### src/rtl/imem_fetch_bridge_pkg.sv
// Shared types and constants for the instruction-memory fetch bridge.
package imem_fetch_bridge_pkg;

  localparam int XLEN = 32;

  // Canonical RISC-V NOP (addi x0, x0, 0), returned with faulted fetches.
  localparam logic [XLEN-1:0] INSTR_NOP = 32'h0000_0013;

  typedef enum logic [1:0] {
    IBUS_IDLE,
    IBUS_WAIT_GNT,
    IBUS_WAIT_RSP,
    IBUS_DRAIN
  } type_ibus_state_e;

  typedef struct packed {
    logic [XLEN-1:0] addr;
    logic            req;
  } type_if2mem_s;

  typedef struct packed {
    logic [XLEN-1:0] r_data;
    logic            ack;
  } type_mem2if_s;

  typedef struct packed {
    logic            req;
    logic [XLEN-1:0] addr;
  } type_ibus_req_s;

  typedef struct packed {
    logic            gnt;
    logic            rvalid;
    logic [XLEN-1:0] rdata;
    logic            err;
  } type_ibus_rsp_s;

endpackage

### src/rtl/imem_fetch_bridge_if.sv
// Instruction bus: request side (req/addr) and response side (gnt/rvalid/rdata/err).
interface imem_fetch_bridge_if;
  import imem_fetch_bridge_pkg::*;

  type_ibus_req_s req;
  type_ibus_rsp_s rsp;

  modport master (output req, input rsp);
  modport slave  (input req, output rsp);

endinterface

### src/rtl/imem_last_word_buf.sv
// One-entry buffer holding the most recently fetched word for zero-latency re-fetch.
module imem_last_word_buf
  import imem_fetch_bridge_pkg::*;
(
  input  logic            clk,
  input  logic            rst_n,
  input  logic            lookup_req,
  input  logic [XLEN-1:0] lookup_addr,
  input  logic            fence_i,
  input  logic            fill_en,
  input  logic [XLEN-1:0] fill_addr,
  input  logic [XLEN-1:0] fill_data,
  input  logic            inv_en,
  output logic            hit,
  output logic [XLEN-1:0] buf_data
);

  logic            valid_q;
  logic [XLEN-1:0] addr_q;
  logic [XLEN-1:0] data_q;

  // fence_i suppresses a same-cycle hit so the word is refetched from memory.
  assign hit      = lookup_req & valid_q & (lookup_addr == addr_q) & ~fence_i;
  assign buf_data = data_q;

  // Fill/invalidate; fence_i beats a fill completing in the same cycle.
  always_ff @(posedge clk) begin
    if (!rst_n) begin
      valid_q <= 1'b0;
      addr_q  <= '0;
      data_q  <= '0;
    end else if (fence_i || inv_en) begin
      valid_q <= 1'b0;
    end else if (fill_en) begin
      valid_q <= 1'b1;
      addr_q  <= fill_addr;
      data_q  <= fill_data;
    end
  end

endmodule

### src/rtl/imem_fetch_bridge.sv
// Fetch-to-instruction-bus bridge with last-word buffer, kill handling and timeout faults.
//
// state         | meaning
// IBUS_IDLE     | no transaction; serve hits, issue misses
// IBUS_WAIT_GNT | request driven, waiting for gnt
// IBUS_WAIT_RSP | granted, waiting for rvalid
// IBUS_DRAIN    | timed out after gnt; swallow the late rvalid
module imem_fetch_bridge
  import imem_fetch_bridge_pkg::*;
#(
  parameter int TIMEOUT_CYCLES = 255
)
(
  input  logic                       clk,
  input  logic                       rst_n,
  input  type_if2mem_s               if2mem_i,
  output type_mem2if_s               mem2if_o,
  output logic                       acc_fault_o,
  input  logic                       fence_i_i,
  imem_fetch_bridge_if.master        ibus
);

  localparam int TW = $clog2(TIMEOUT_CYCLES);
  localparam logic [TW-1:0] TIMER_LAST = TW'(TIMEOUT_CYCLES - 1);

  type_ibus_state_e state_q, state_d;
  logic             stale_q, stale_d;
  logic [TW-1:0]    timer_q, timer_d;
  logic [XLEN-1:0]  req_addr_q, req_addr_d;

  logic             bus_req;
  logic [XLEN-1:0]  bus_addr;
  logic             ack;
  logic [XLEN-1:0]  r_data;
  logic             fault;
  logic             fill_en;
  logic             inv_en;
  logic             hit;
  logic [XLEN-1:0]  buf_data;
  logic             stale_now;
  logic             timed_out;

  imem_last_word_buf u_buf (
    .clk         (clk),
    .rst_n       (rst_n),
    .lookup_req  (if2mem_i.req),
    .lookup_addr (if2mem_i.addr),
    .fence_i     (fence_i_i),
    .fill_en     (fill_en),
    .fill_addr   (req_addr_q),
    .fill_data   (ibus.rsp.rdata),
    .inv_en      (inv_en),
    .hit         (hit),
    .buf_data    (buf_data)
  );

  // State, stale flag, timeout timer and latched request address.
  always_ff @(posedge clk) begin
    if (!rst_n) begin
      state_q    <= IBUS_IDLE;
      stale_q    <= 1'b0;
      timer_q    <= '0;
      req_addr_q <= '0;
    end else begin
      state_q    <= state_d;
      stale_q    <= stale_d;
      timer_q    <= timer_d;
      req_addr_q <= req_addr_d;
    end
  end

  // Next-state and all outputs; everything is held at zero while in reset.
  always_comb begin
    state_d    = state_q;
    stale_d    = stale_q;
    timer_d    = timer_q;
    req_addr_d = req_addr_q;
    bus_req    = 1'b0;
    bus_addr   = req_addr_q;
    ack        = 1'b0;
    r_data     = '0;
    fault      = 1'b0;
    fill_en    = 1'b0;
    inv_en     = 1'b0;
    // Fetch has moved on (kill or redirect) if it no longer asks for req_addr.
    stale_now  = stale_q | ~if2mem_i.req | (if2mem_i.addr != req_addr_q);
    timed_out  = (timer_q == TIMER_LAST);
    if (rst_n) begin
      case (state_q)
        IBUS_IDLE: begin
          if (hit) begin
            ack    = 1'b1;
            r_data = buf_data;
          end else if (if2mem_i.req) begin
            bus_req    = 1'b1;
            bus_addr   = if2mem_i.addr;
            req_addr_d = if2mem_i.addr;
            stale_d    = 1'b0;
            timer_d    = '0;
            state_d    = ibus.rsp.gnt ? IBUS_WAIT_RSP : IBUS_WAIT_GNT;
          end
        end
        IBUS_WAIT_GNT: begin
          bus_req = 1'b1;
          stale_d = stale_now;
          if (ibus.rsp.gnt) begin
            state_d = IBUS_WAIT_RSP;
            timer_d = '0;
          end else if (timed_out) begin
            // Abort before gnt: the request simply drops next cycle.
            state_d = IBUS_IDLE;
            timer_d = '0;
            if (!stale_now) begin
              ack    = 1'b1;
              r_data = INSTR_NOP;
              fault  = 1'b1;
            end
          end else begin
            timer_d = timer_q + 1'b1;
          end
        end
        IBUS_WAIT_RSP: begin
          stale_d = stale_now;
          if (ibus.rsp.rvalid) begin
            state_d = IBUS_IDLE;
            timer_d = '0;
            if (!stale_now) begin
              ack = 1'b1;
              if (ibus.rsp.err) begin
                r_data = INSTR_NOP;
                fault  = 1'b1;
                inv_en = 1'b1;
              end else begin
                r_data  = ibus.rsp.rdata;
                fill_en = 1'b1;
              end
            end
          end else if (timed_out) begin
            // The grant is still owed an rvalid; wait it out in DRAIN.
            state_d = IBUS_DRAIN;
            timer_d = '0;
            if (!stale_now) begin
              ack    = 1'b1;
              r_data = INSTR_NOP;
              fault  = 1'b1;
            end
          end else begin
            timer_d = timer_q + 1'b1;
          end
        end
        IBUS_DRAIN: begin
          if (ibus.rsp.rvalid) begin
            state_d = IBUS_IDLE;
          end
        end
        default: state_d = IBUS_IDLE;
      endcase
    end
  end

  assign ibus.req        = '{req: bus_req, addr: bus_addr};
  assign mem2if_o.ack    = ack;
  assign mem2if_o.r_data = r_data;
  assign acc_fault_o     = fault;

endmodule

### src/flat_wrapper.sv
// flat-port wrapper written by rule: the top's interface ports become plain ports
module imem_fetch_bridge_flat import imem_fetch_bridge_pkg::*;
#(
  parameter int TIMEOUT_CYCLES = 255
)
  (clk, rst_n, if2mem_i, mem2if_o, acc_fault_o, fence_i_i, ibus_req, ibus_rsp);
  imem_fetch_bridge_if ibus_i ();
  input  logic clk;
  input  logic rst_n;
  input  type_if2mem_s if2mem_i;
  output type_mem2if_s mem2if_o;
  output logic acc_fault_o;
  input  logic fence_i_i;
  output wire logic [$bits(ibus_i.req)-1:0] ibus_req;
  input wire logic [$bits(ibus_i.rsp)-1:0] ibus_rsp;
  assign ibus_req = ibus_i.req;
  assign ibus_i.rsp = ibus_rsp;
  imem_fetch_bridge #(.TIMEOUT_CYCLES(TIMEOUT_CYCLES)) u_core (.clk(clk), .rst_n(rst_n), .if2mem_i(if2mem_i), .mem2if_o(mem2if_o), .acc_fault_o(acc_fault_o), .fence_i_i(fence_i_i), .ibus(ibus_i));
endmodule
### config.mk
export PLATFORM = ihp-sg13g2
export DESIGN_NAME = imem_fetch_bridge_flat
export DESIGN_NICKNAME = d
export VERILOG_FILES = /design/src/rtl/imem_fetch_bridge_pkg.sv /design/src/rtl/imem_fetch_bridge_if.sv /design/src/rtl/imem_last_word_buf.sv /design/src/rtl/imem_fetch_bridge.sv /design/src/flat_wrapper.sv
export SDC_FILE = /design/constraint.sdc
export NUM_CORES = 1
export LEC_CHECK = 0
export BUFFER_PORTS_ARGS = -buffer_cell sg13g2_buf_2
export CAP_MARGIN = 20
export CORE_ASPECT_RATIO = 0.9
export CORE_MARGIN = 20
export CORE_UTILIZATION = 30
export CTS_BUF_LIST = sg13g2_buf_2 sg13g2_buf_4 sg13g2_buf_8
export DETAILED_ROUTE_END_ITERATION = 8
export PLACE_DENSITY_LB_ADDON = 0.3
export RECOVER_POWER = 25
export SYNTH_ARGS = -nofsm -noshare
export SYNTH_HDL_FRONTEND = slang
export SYNTH_SLANG_ARGS = --single-unit
### constraint.sdc
create_clock -name clk -period 1.4 [get_ports clk]
set_input_delay 0.07 -clock clk [delete_from_list [all_inputs] [get_ports clk]]
set_output_delay 0.07 -clock clk [all_outputs]
set_load 0.005 [all_outputs]
## Yosys cells after proc, flatten, opt, wreduce, memory -nomap -nowiden

Index checks and enable logic that the tools add are counted.

- Bits in registers: 108
- Output and inout bits: 67
- Word-level logic and storage cells: 93
- Bits of input ports: 71

- Muxes and demuxes: 55
- Equal/unequal tests: 11
- Add/sub/neg operators: 1
- Reductions and logical operators: 10
- Bitwise gates (word level): 9

Operators with widths:

| kind | number |
|---|---|
| 2-to-1 mux 32 bit | 10 |
| one-hot mux 32 bit (3 select lines) | 1 |
| 2-to-1 mux 8 bit | 5 |
| equality test 32 bit | 1 |
| inequality test 32 bit | 1 |
| one-hot mux 8 bit (3 select lines) | 1 |
| 2-to-1 mux 1 bit | 23 |
| 2-to-1 mux 2 bit | 8 |
| 2-to-1 mux 5 bit | 2 |
| adder 8 x 1 -> 8 bit (second input constant) | 1 |
| equality test 8 bit (second input constant) | 1 |
| one-hot mux 2 bit (4 select lines) | 1 |
| inequality test 2 bit (second input constant) | 3 |
| inequality test 3 x 2 -> 1 bit (second input constant) | 2 |
| one-hot mux 1 bit (2 select lines) | 3 |
| AND reduction 3 bit | 2 |
| AND reduction 5 bit | 1 |
| equality test 2 bit (second input constant) | 2 |
| inverter 1 bit | 4 |
| OR reduction 2 bit | 2 |
| AND 1 bit | 3 |
| one-hot mux 1 bit (3 select lines) | 1 |
| nonzero test 3 bit | 1 |
| equality test 2 x 1 -> 1 bit (second input constant) | 1 |
| 5 further kinds | 6 |

## Logic depth before layout (Yosys ltp)

Gate-level depths: netlist (run 1).

- Depth after elaboration: 10
- Depth in mapped cells: 10
- Mapped depth without buffers: 6

## Cells and area by module

A second synthesis (run 1) with hierarchy kept.

- Cell total of the unflattened synthesis: 717
- Area, all modules: 12,192.6 um^2

Modules (own cells, without submodules):

| module | cells each | area each (um^2) | instances | seq. area each (um^2) |
|---|---|---|---|---|
| imem_fetch_bridge | 460 | 6,243.2 | 1 | 2,106.5 |
| imem_last_word_buf | 257 | 5,949.4 | 1 | 3,184.3 |

## Least setup slack after synthesis (run 1)

Ideal clock, no wire load.

- Path type: reg-to-output
- From: register u_core.u_buf.addr_q[11]
- To: output ibus_req[11]
- Data arrival time: 1,395 ps
- Path buffers: 3
- Cell stages (with the launch flop): 10
- Setup slack: -65 ps
- Data required time: 1,330 ps
- Cells stage by stage: dfrbpq_1 > xor2_1 > nor4_1 > nand4_1 > or3_2 > buf_4 > nand4_1 > buf_8 > buf_8 > mux2_2

- Word-level cells in the longest chain between the ends: 6

RTL lines:

| item | line | RTL |
|---|---|---|
| from (decl) | imem_last_word_buf.sv:19 | `logic [XLEN-1:0] addr_q;` |
| from (signal assigned) | imem_last_word_buf.sv:36 | `addr_q <= fill_addr;` |
| equality test 32 bit | imem_last_word_buf.sv:23 | `assign hit = lookup_req & valid_q & (lookup_addr == addr_q) & ~fence_i;` |
| AND 1 bit (2 in a row) | imem_last_word_buf.sv:23 |  |
| 2-to-1 mux 32 bit | imem_fetch_bridge.sv:91 | `if (hit) begin` |
| 2-to-1 mux 32 bit | imem_fetch_bridge.sv:89 | `case (state_q)` |
| 2-to-1 mux 32 bit | imem_fetch_bridge.sv:88 | `if (rst_n) begin` |
| to (decl) | flat_wrapper.sv:14 | `output wire logic [$bits(ibus_i.req)-1:0] ibus_req;` |

No other way between the ends.

## Final worst setup path (run 1)

- From: register u_core.u_buf.addr_q[1]
- To: output ibus_req[3]

The elaborated chain is that of the path after synthesis.

==> results of run 1 <==
==> what timing repair did <==
| action | 4_1_cts | 5_1_grt |
|---|---|---|
| endpoints found under the hold margin | 26 | 2 |
| hold buffers | 26 | 2 |
| pin swaps | 69 | 96 |
| setup buffers | 18 | 15 |
| resized for setup | 98 | 119 |
| setup endpoints to repair | 175 | 175 |
==> worst max path at each step <==
stage                             from            to  slack (ns)  cells after the start
4_1_cts         u_core.u_buf.addr_q[2]   ibus_req[3]       -0.46                      9
6_report        u_core.u_buf.addr_q[1]   ibus_req[3]       -0.42                     10
5_1_grt         u_core.u_buf.addr_q[1]   ibus_req[3]       -0.59                     10
3_3_place_gp              if2mem_i[15]   ibus_req[4]       -0.43                     11
2_1_floorplan  u_core.u_buf.addr_q[12]  ibus_req[11]       -0.04                      9
3_5_place_dp              if2mem_i[15]   ibus_req[3]       -0.43                     11
==> through the flow <==
stage	hold slack [ns]	power [mW]	worst slack, ns
after detailed placement	0.256	5.42	-0.432
after floorplan	0.179	4.90	-0.0361
after global routing	0.000651	7.48	-0.595
after CTS	0.000651	7.22	-0.462
after global placement	0.254	5.42	-0.428
final	0.0337	7.21	-0.417
==> Yosys cell counts, types with 3 or more instances <==
library cell  instances  area, um2
nand3b_1              3       38.1
xor2_1               57        827
and3_1                3       38.1
a221oi_1              5       72.6
buf_4                 6       87.1
a22oi_1               4       43.4
or2_1                 4       36.3
mux2_1               31        562
nor3_1                5       45.4
nor4_1               15        163
nand2_1             110        798
nand2b_1             69        626
nor2b_1               9       81.6
nor2_1                5       36.3
buf_2                15        136
inv_1                40        218
nor4_2                3       65.3
buf_1                31        225
buf_8                 8        189
xnor2_1               5       72.6
o21ai_1              74        671
a21oi_1             107        971
dfrbpq_1            108       5290
nand4_1               7       76.2
and2_1                5       45.4
nand3_1              38        345
==> cell families (layout without fill, tap and decap cells) <==
group           after synthesis  count (layout)  synth area share, %
compound gates              192             192                 15.0
xor+xnor                     62              62                 7.56
other cells                   1             108               0.0610
buf+inv                     100             462                 7.18
flops                       108             108                 44.5
simple gates                282             282                 20.8
mux                          32              32                 4.89
==> tightest hold or removal path, cell delays in order <==
cell and delay, ns:
buf_2 0.07, nand2_2 0.03, a21oi_1 0.06
==> registers in the layout, indices dropped and copies added (netlist names) <==
name                   cells
u_core.u_buf.addr_q       32
u_core.u_buf.valid_q       1
u_core.u_buf.buf_data     32
u_core.req_addr_q         32
u_core.timer_q             8
u_core.state_q             2
u_core.stale_q             1
==> cell type report <==
| type | instances | area, um2 |
|---|---|---|
| fillers | 2330 | 20600 |
| multi-input cells | 568 | 6310 |
| flip-flops and latches | 108 | 5290 |
| repair buffers | 401 | 5190 |
| tie cells | 108 | 784 |
| clock buffers | 17 | 401 |
| inverters | 40 | 220 |
| clock inverters | 4 | 21.8 |
==> per-layer routing <==
layer   routed length [um]  up-vias  global-route usage (%)
Metal1                   -     3531                       -
Metal2               17100     2966                    16.9
Metal3               13800       59                    11.9
Metal4                 219        0                       0
Metal5                   0        -                       0
==> power groups by stage <==
stage	clock, mW	sequential [mW]	combinational (mW)
2_1_floorplan	0	4.40	0.507
3_3_place_gp	0	4.38	1.03
3_5_place_dp	0	4.39	1.03
4_1_cts	1.77	4.34	1.11
5_1_grt	1.87	4.35	1.27
6_report	1.71	4.34	1.16
==> flow_summary.toml, run 1 <==
[routing]
dr_total_vias = 6556
finalWirelength_um = 31200
ant_nets = 0
vias_per_cell = 5.26
drt_iter0_drc = 253
drcViolationCount = 0
wire_per_inst_um = 25.0
dr.pass1.iters = 4

[floorplan]
chipWidth_um = 250
die_h_um = 229
tap_cells = 0
core-area_um2 = 38900
num_rows = 49
die_area_um2 = 57200
initial_core_util_pct = 30.6
io_pins = 138

[cells_and_area]
final_layout_size_suffix_gt1_share_pct = 30.1
finalInstanceArea_um2 = 18200
fin_nets = 1315
fin_cells = 1246
final_common_cell = "buf_2"
syn_to_final_growth_pct = 53.1
diodes = 0
utilization_pct = 46.9
final_cell_mix = "161 x buf_2, 138 x buf_1, 108 x tiehi"

[sta]
hold_viol = 0
drv_slew = 0
totalNegativeSetupSlack_ns = -39.70
relSlewSlack_pct = 90.1
rsz0062_at_grt = "true"
fmax_mhz = 550
fanout_violations = 1
report.final.setup_viol = 163
worstMarginPinSlew_ns = 0.248
min_period_ns = 1.82
finalCritPeriodShare_pct = 130
skew_ns = 0.00592
worst_slack_ns = -0.417

[global_route]
grt_start_max_net_pins = 17
first_global_vias = 6868
grt_usage_pct = 7.08
grt_antenna_before_repair = 0
grt_overflow_total = 0
grt_pass1_wl_um = 46100

[pwr]
p_sw_share_pct = 19.8
power_switching_mw = 1.43
vdd_ir_drop_max_uv = 10900
cellPowerDensity_nw_per_um2 = 396
clkPwrFrac_pct = 23.7
intPower_mw = 5.78
leakagePower_nw = 1420
p_seq_share_pct = 60.2
p_comb_share_pct = 16.1

[status]
violations = "fanout limit, setup timing"
status = "finished, violations left"

[setup_path]
cp.arrival_ns = 1.75
path_max_fanout = 8
r2r-end = "u_core.u_buf.addr_q[18]"
path_cells = "xor2_1 -> nor4_2 -> nand4_1 -> buf_2 -> or3_2 -> nand4_1 -> buf_8 -> buf_16 -> mux2_1 -> buf_2"
slowest_delay_ns = 0.21
r2r_start = "u_core.req_addr_q[19]"
critPathBufInv = 4
r2r_cells = 12
crit_required_ns = 1.33
cp-end-kind = "output port"
cp-start-kind = "flop"
cpLargestDelayFamily = "simple AND/OR/NAND/NOR gates"
critPathSlowestCell = "nor4_2"
reg2reg_slack_ns = -0.24
crit_type = "reg2out"

[yosys]
synthCells = 777
ys.flop_type = "dfrbpq_1"
syn_avg_cell_area_um2 = 15.3
ys_warn_count = 1
syn-cell-area_um2 = 11900
synth-seq-cells = 108
synth.distinct_cells = 33
ys_seq_area_share_pct = 44.5

[clocking]
cts_tree = "built"
clock_latency_ns = 0.24
clockRootBuffer = "buf_8"
cts_max_path_buffers = 2
numClockSinks = 108
cts_made_buffers = 17
path_clk_slew_ns = 0.04
htree_levels = 4

[placement]
port_buffers = 137
place_area_um2 = 15500
place_inst = 1177
hpwlAfterDp_um = 23900
place_congestion = 0.511

[job]
maxCapViolCount = 0

[hold_path]
min_from = "ibus_rsp[8]"
holdPathEnd = "u_core.u_buf.buf_data[7]"
hold_class = "in2reg"
holdPathStages = 3
(Power assumes the default switching activity.)
==> run 2: changes to the inputs <==
Clock period 1.4 ns to 2.07 ns, I/O delays scaled along.
==> run 2 against run 1 <==
  * The flow finishes with violations (fanout limit)
  * Largest cell class unchanged
  * Count of clock-buffer cells in the layout is the same
  * Combinational power shrank 52%
  * Die area is the same
  * Highest routed layer unchanged
  * Via count shrank 12%
  * Global-route usage shrank 0.62 points
  * Sequential share of layout area grew 6.9 points
  * Routed wire length shrank 11%
  * Critical path type is now reg2reg
  * Sequential power shrank 32%
  * Largest power group unchanged
  * Core utilization shrank 9.1 points
==> flow_summary.toml, run 2 (synthesis results as in run 1) <==
[clocking]
cts_made_buffers = 17
clockRootBuffer = "buf_8"
htree_levels = 4
path_clk_slew_ns = 0.03
clock_latency_ns = 0.24
numClockSinks = 108
cts_max_path_buffers = 2
cts_tree = "built"

[pwr]
clkPwrFrac_pct = 24.5
intPower_mw = 3.77
p_seq_share_pct = 63.5
p_comb_share_pct = 12.0
p_sw_share_pct = 19.2
cellPowerDensity_nw_per_um2 = 318
vdd_ir_drop_max_uv = 2740
leakagePower_nw = 1560
power_switching_mw = 0.895

[cells_and_area]
syn_to_final_growth_pct = 23.5
final_cell_mix = "144 x buf_2, 110 x nand2_1, 108 x dfrbpq_1, 108 x tiehi, 107 x a21oi_1"
fin_nets = 1150
final_common_cell = "buf_2"
final_layout_size_suffix_gt1_share_pct = 17.5
diodes = 0
fin_cells = 1081

[setup_path]
critPathSlowestCell = "nor4_1"
crit_required_ns = 2.18
reg2reg_slack_ns = 0.15
crit_path_start = "u_core.req_addr_q[20]"
cp.arrival_ns = 2.03
cp-start-kind = "flop"
path_max_fanout = 8
path_common_cell = "buf_1"
crit_type = "reg2reg"
slowest_delay_ns = 0.28
critPathBufInv = 5
cp-end-kind = "flop"
path_cells = "xor2_1 -> nor4_1 -> nand4_1 -> buf_1 -> buf_1 -> nor4_2 -> buf_1 -> buf_8 -> buf_2 -> nand2_1 -> a21oi_1"
cpLargestDelayFamily = "buffers and inverters"
r2r_start = "u_core.req_addr_q[20]"

[hold_path]
hold_class = "in2reg"
min_from = "ibus_rsp[26]"

[routing]
dr_total_vias = 5755
drcViolationCount = 0
dr.pass1.iters = 4
finalWirelength_um = 27800
vias_per_cell = 5.32
wire_per_inst_um = 25.7
drt_iter0_drc = 230
ant_nets = 0

[floorplan]
tap_cells = 0
io_pins = 138
core-area_um2 = 38900
die_area_um2 = 57200
initial_core_util_pct = 30.6
chipWidth_um = 250
num_rows = 49
die_h_um = 229

[sta]
fanout_violations = 1
worstMarginPinSlew_ns = 0.628
min_period_ns = 1.92
hold_viol = 0
totalNegativeSetupSlack_ns = 0
drv_slew = 0
fmax_mhz = 522
report.final.setup_viol = 0
relSlewSlack_pct = 75.0
fin_hold_ws_ns = 0.0452
skew_ns = 0.00726
finalCritPeriodShare_pct = 92.6

[global_route]
grt_pass1_wl_um = 42000
grt_antenna_before_repair = 0
grt_start_max_net_pins = 17
grt_overflow_total = 0
first_global_vias = 6228
grt_usage_pct = 6.46

[placement]
place_inst = 1051
place_congestion = 0.504
port_buffers = 137
hpwlAfterDp_um = 22400

[job]
maxCapViolCount = 0

[status]
violations = "fanout limit"
status = "finished, violations left"
[run 2: changes by cell type in the layout (fill, tap and decap cells not counted), moves of 30 or more]
cell / before / now
buf_8: 57 / 27
a21oi_2: 39 / 0
buf_1: 138 / 75
nand2_1: 51 / 110
nand2_2: 59 / 0
a21oi_1: 68 / 107
[run 2: worst paths after layout]
check / endpoint / cells past startpoint
max: u_core.u_buf.addr_q[30] / 11
min reg2reg: u_core.u_buf.buf_data[27] / 2
min: u_core.u_buf.buf_data[25] / 3
max reg2reg: u_core.u_buf.addr_q[30] / 11
[run 2: layout make-up]
cell class                      count  area (um2)
Inverter                           40         218
Timing Repair Buffer              236        2190
Tie cell                          108         784
Multi-Input combinational cell    568        5790
Clock buffer                       17         401
Sequential cell                   108        5290
Clock inverter                      4        21.8
Fill cell                        2535       24200
[run 2: timing repair]
item                                   4_1_cts  5_1_grt
endpoints found under the hold margin        0        1
hold buffers                                 0        1
setup endpoints to repair                   10       31
setup buffers                                3        5
pin swaps                                    0        5
resized for setup                            1        7
[run 2: tightest hold or removal path, delay by kind of cell]
| family | cells | cell delay (ns) |
|---|---|---|
| buf+inv | 1 | 0.06 |
| compound gates | 1 | 0.05 |
| simple gates | 1 | 0.03 |
[run 2: power by group through the flow]
stage	clock [mW]	sequential, mW	combinational [mW]
floorplan	0	2.97	0.339
global placement	0	3.00	0.554
detailed placement	0	3.00	0.554
CTS	1.18	2.96	0.557
global route	1.25	2.97	0.620
finish	1.14	2.97	0.558
[run 2: through the flow]
stage | utilization, % | total power, mW | setup slack (ns) | instance area, um2
finish | 37.8 | 4.67 | 0.154 | 14700
global route | 37.8 | 4.84 | -0.000848 | 14700
CTS | 37.6 | 4.71 | 0.0269 | 14600
detailed placement | 36.4 | 3.55 | 0.240 | 14200
global placement | 36.4 | 3.55 | 0.214 | 14200
floorplan | - | 3.31 | 0.572 | 12700
[run 2: metal layers]
layer | wire length, um | track usage, % | up-vias | part of all wire (%)
Metal1 | - | - | 3192 | -
Metal3 | 13100 | 11.4 | 38 | 47
Metal2 | 14400 | 14.8 | 2525 | 52
Metal5 | 0 | 0 | - | 0
Metal4 | 230 | 0 | 0 | 0.83
==> run 3: changes to the inputs <==
Settings changed: CORE_ASPECT_RATIO 0.9 to not set, REMOVE_ABC_BUFFERS set to 1.
==> run 3 against run 2 <==
  * Critical path type is now reg2out
  * Power decreased by 0.47%
  * Flip-flop and latch count unchanged
  * Sequential share of layout area increased by 0.19 points
  * Worst setup slack improved by 0.027 ns
  * Critical path depth decreased by 1
  * Critical endpoint is now mem2if_o[17]
  * Sequential power about the same
  * Largest cell class unchanged
  * Non-clock buffer count increased by 1
  * The run still ends with fanout limit unresolved
  * First-iteration DRC count increased by 15%
==> flow_summary.toml, run 3 (synthesis results as in run 1) <==
[setup_path]
critPathSlowestCell = "nor4_2"
cp-start-kind = "flop"
cp-end-kind = "output port"
crit_type = "reg2out"
path_cells = "xor2_1 -> nor4_2 -> nand4_1 -> buf_2 -> nor4_2 -> nand2b_2 -> buf_4 -> buf_1 -> o21ai_1 -> buf_2"
critPathBufInv = 4
cpLargestDelayFamily = "simple AND/OR/NAND/NOR gates"
cp.arrival_ns = 1.79
path_max_fanout = 6
r2r_cells = 11
crit_cells = 10
crit_required_ns = 1.97
slowest_delay_ns = 0.23

[placement]
place_inst = 1049
hpwlAfterDp_um = 22100
place_ws_ns = 0.0986
port_buffers = 137
place_area_um2 = 14000
place_congestion = 0.524

[floorplan]
chipWidth_um = 239
num_rows = 51
initial_core_util_pct = 31.1
die_h_um = 239
io_pins = 138
die_area_um2 = 57200
tap_cells = 0
core-area_um2 = 38300

[routing]
wire_per_inst_um = 25.4
ant_nets = 0
dr_wl_metal4_um = 434
vias_per_cell = 5.48
drcViolationCount = 0
wl_metal2_um = 14400
wl_metal3_um = 12600
highest_layer = "Metal5"
finalWirelength_um = 27500
drt_iter0_drc = 265
dr_total_vias = 5932
dr.pass1.iters = 4

[status]
violations = "fanout limit"
status = "finished, violations left"

[cells_and_area]
fin_cells = 1082
syn_to_final_growth_pct = 22.9
final_common_cell = "buf_2"
fin_nets = 1151
diodes = 0
final_layout_size_suffix_gt1_share_pct = 17.4
final_cell_mix = "145 x buf_2, 110 x nand2_1, 108 x tiehi"
finalInstanceArea_um2 = 14600

[pwr]
vdd_ir_drop_max_uv = 7680
cellPowerDensity_nw_per_um2 = 318
p_seq_share_pct = 63.8
p_comb_share_pct = 11.9
clkPwrFrac_pct = 24.2
leakagePower_nw = 1530
power_switching_mw = 0.873
intPower_mw = 3.77
p_sw_share_pct = 18.8

[sta]
report.final.setup_viol = 0
min_period_ns = 1.89
fmax_mhz = 529
worstMarginPinSlew_ns = 0.677
finalCritPeriodShare_pct = 91.3
worst_slack_ns = 0.181
fanout_violations = 1
totalNegativeSetupSlack_ns = 0
hold_viol = 0
skew_ns = 0.00587
drv_slew = 0
relSlewSlack_pct = 73.0

[clocking]
cts_tree = "built"
clock_latency_ns = 0.24
cts_made_buffers = 17
numClockSinks = 108
holdBufCountCts = 0
htree_levels = 4
path_clk_slew_ns = 0.04
cts_max_path_buffers = 2
clockRootBuffer = "buf_8"

[global_route]
grt_usage_pct = 6.37
grt_pass1_wl_um = 42100
first_global_vias = 6273
grt_overflow_total = 0
grt_start_max_net_pins = 17
grt_antenna_before_repair = 0

[hold_path]
hold_class = "in2reg"
holdPathStages = 3

[job]
maxCapViolCount = 0
[run 3: path summary, 6_finish.rpt]
kind                            startpoint                        to  slack [ns]
setup reg to reg     u_core.req_addr_q[19]   u_core.u_buf.addr_q[14]        0.24
hold / removal                 ibus_rsp[1]  u_core.u_buf.buf_data[0]        0.05
setup / recovery     u_core.req_addr_q[20]              mem2if_o[17]        0.18
hold reg to reg   u_core.u_buf.buf_data[7]  u_core.u_buf.buf_data[7]        0.30
[run 3: layout make-up]
| cell class | count | area, um2 |
|---|---|---|
| fillers | 2518 | 23700 |
| multi-input cells | 568 | 5810 |
| flip-flops and latches | 108 | 5290 |
| repair buffers | 237 | 2100 |
| tie cells | 108 | 784 |
| clock buffers | 17 | 401 |
| inverters | 40 | 218 |
| clock inverters | 4 | 21.8 |
[run 3: through the flow]
stage          utilization, %  hold slack, ns  total power [mW]
6_report                 38.2          0.0490              4.65
5_1_grt                  38.2          0.0122              4.83
4_1_cts                  37.9          0.0248              4.69
3_5_place_dp             36.6           0.290              3.54
3_3_place_gp             36.6           0.288              3.54
2_1_floorplan               -           0.185              3.29
[run 3: power groups by stage]
stage	clock, mW	combinational, mW	sequential, mW
floorplan	0	0.306	2.98
global placement	0	0.545	3.00
detailed placement	0	0.546	3.00
CTS	1.17	0.555	2.97
global route	1.24	0.616	2.97
finish	1.12	0.555	2.97
[run 3: routing by layer]
layer | up-vias | track usage (%)
Metal1 | 3196 | -
Metal2 | 2643 | 15.1
Metal3 | 87 | 10.8
Metal4 | 6 | 0
Metal5 | - | 0
[run 3: what timing repair did]
| action | 4_1_cts | 5_1_grt |
|---|---|---|
| gates resized for setup | 2 | 9 |
| endpoints found under the setup margin | 61 | 63 |
| setup buffers | 5 | 7 |
| pin swaps | 2 | 5 |
[run 3: worst reg2reg max path: cells and delay by family (launching register included)]
kind | cells | stage delay, ns
flops | 1 | 0.22
xor+xnor | 1 | 0.15
buf+inv | 5 | 0.61
compound gates | 1 | 0.08
simple gates | 4 | 0.64
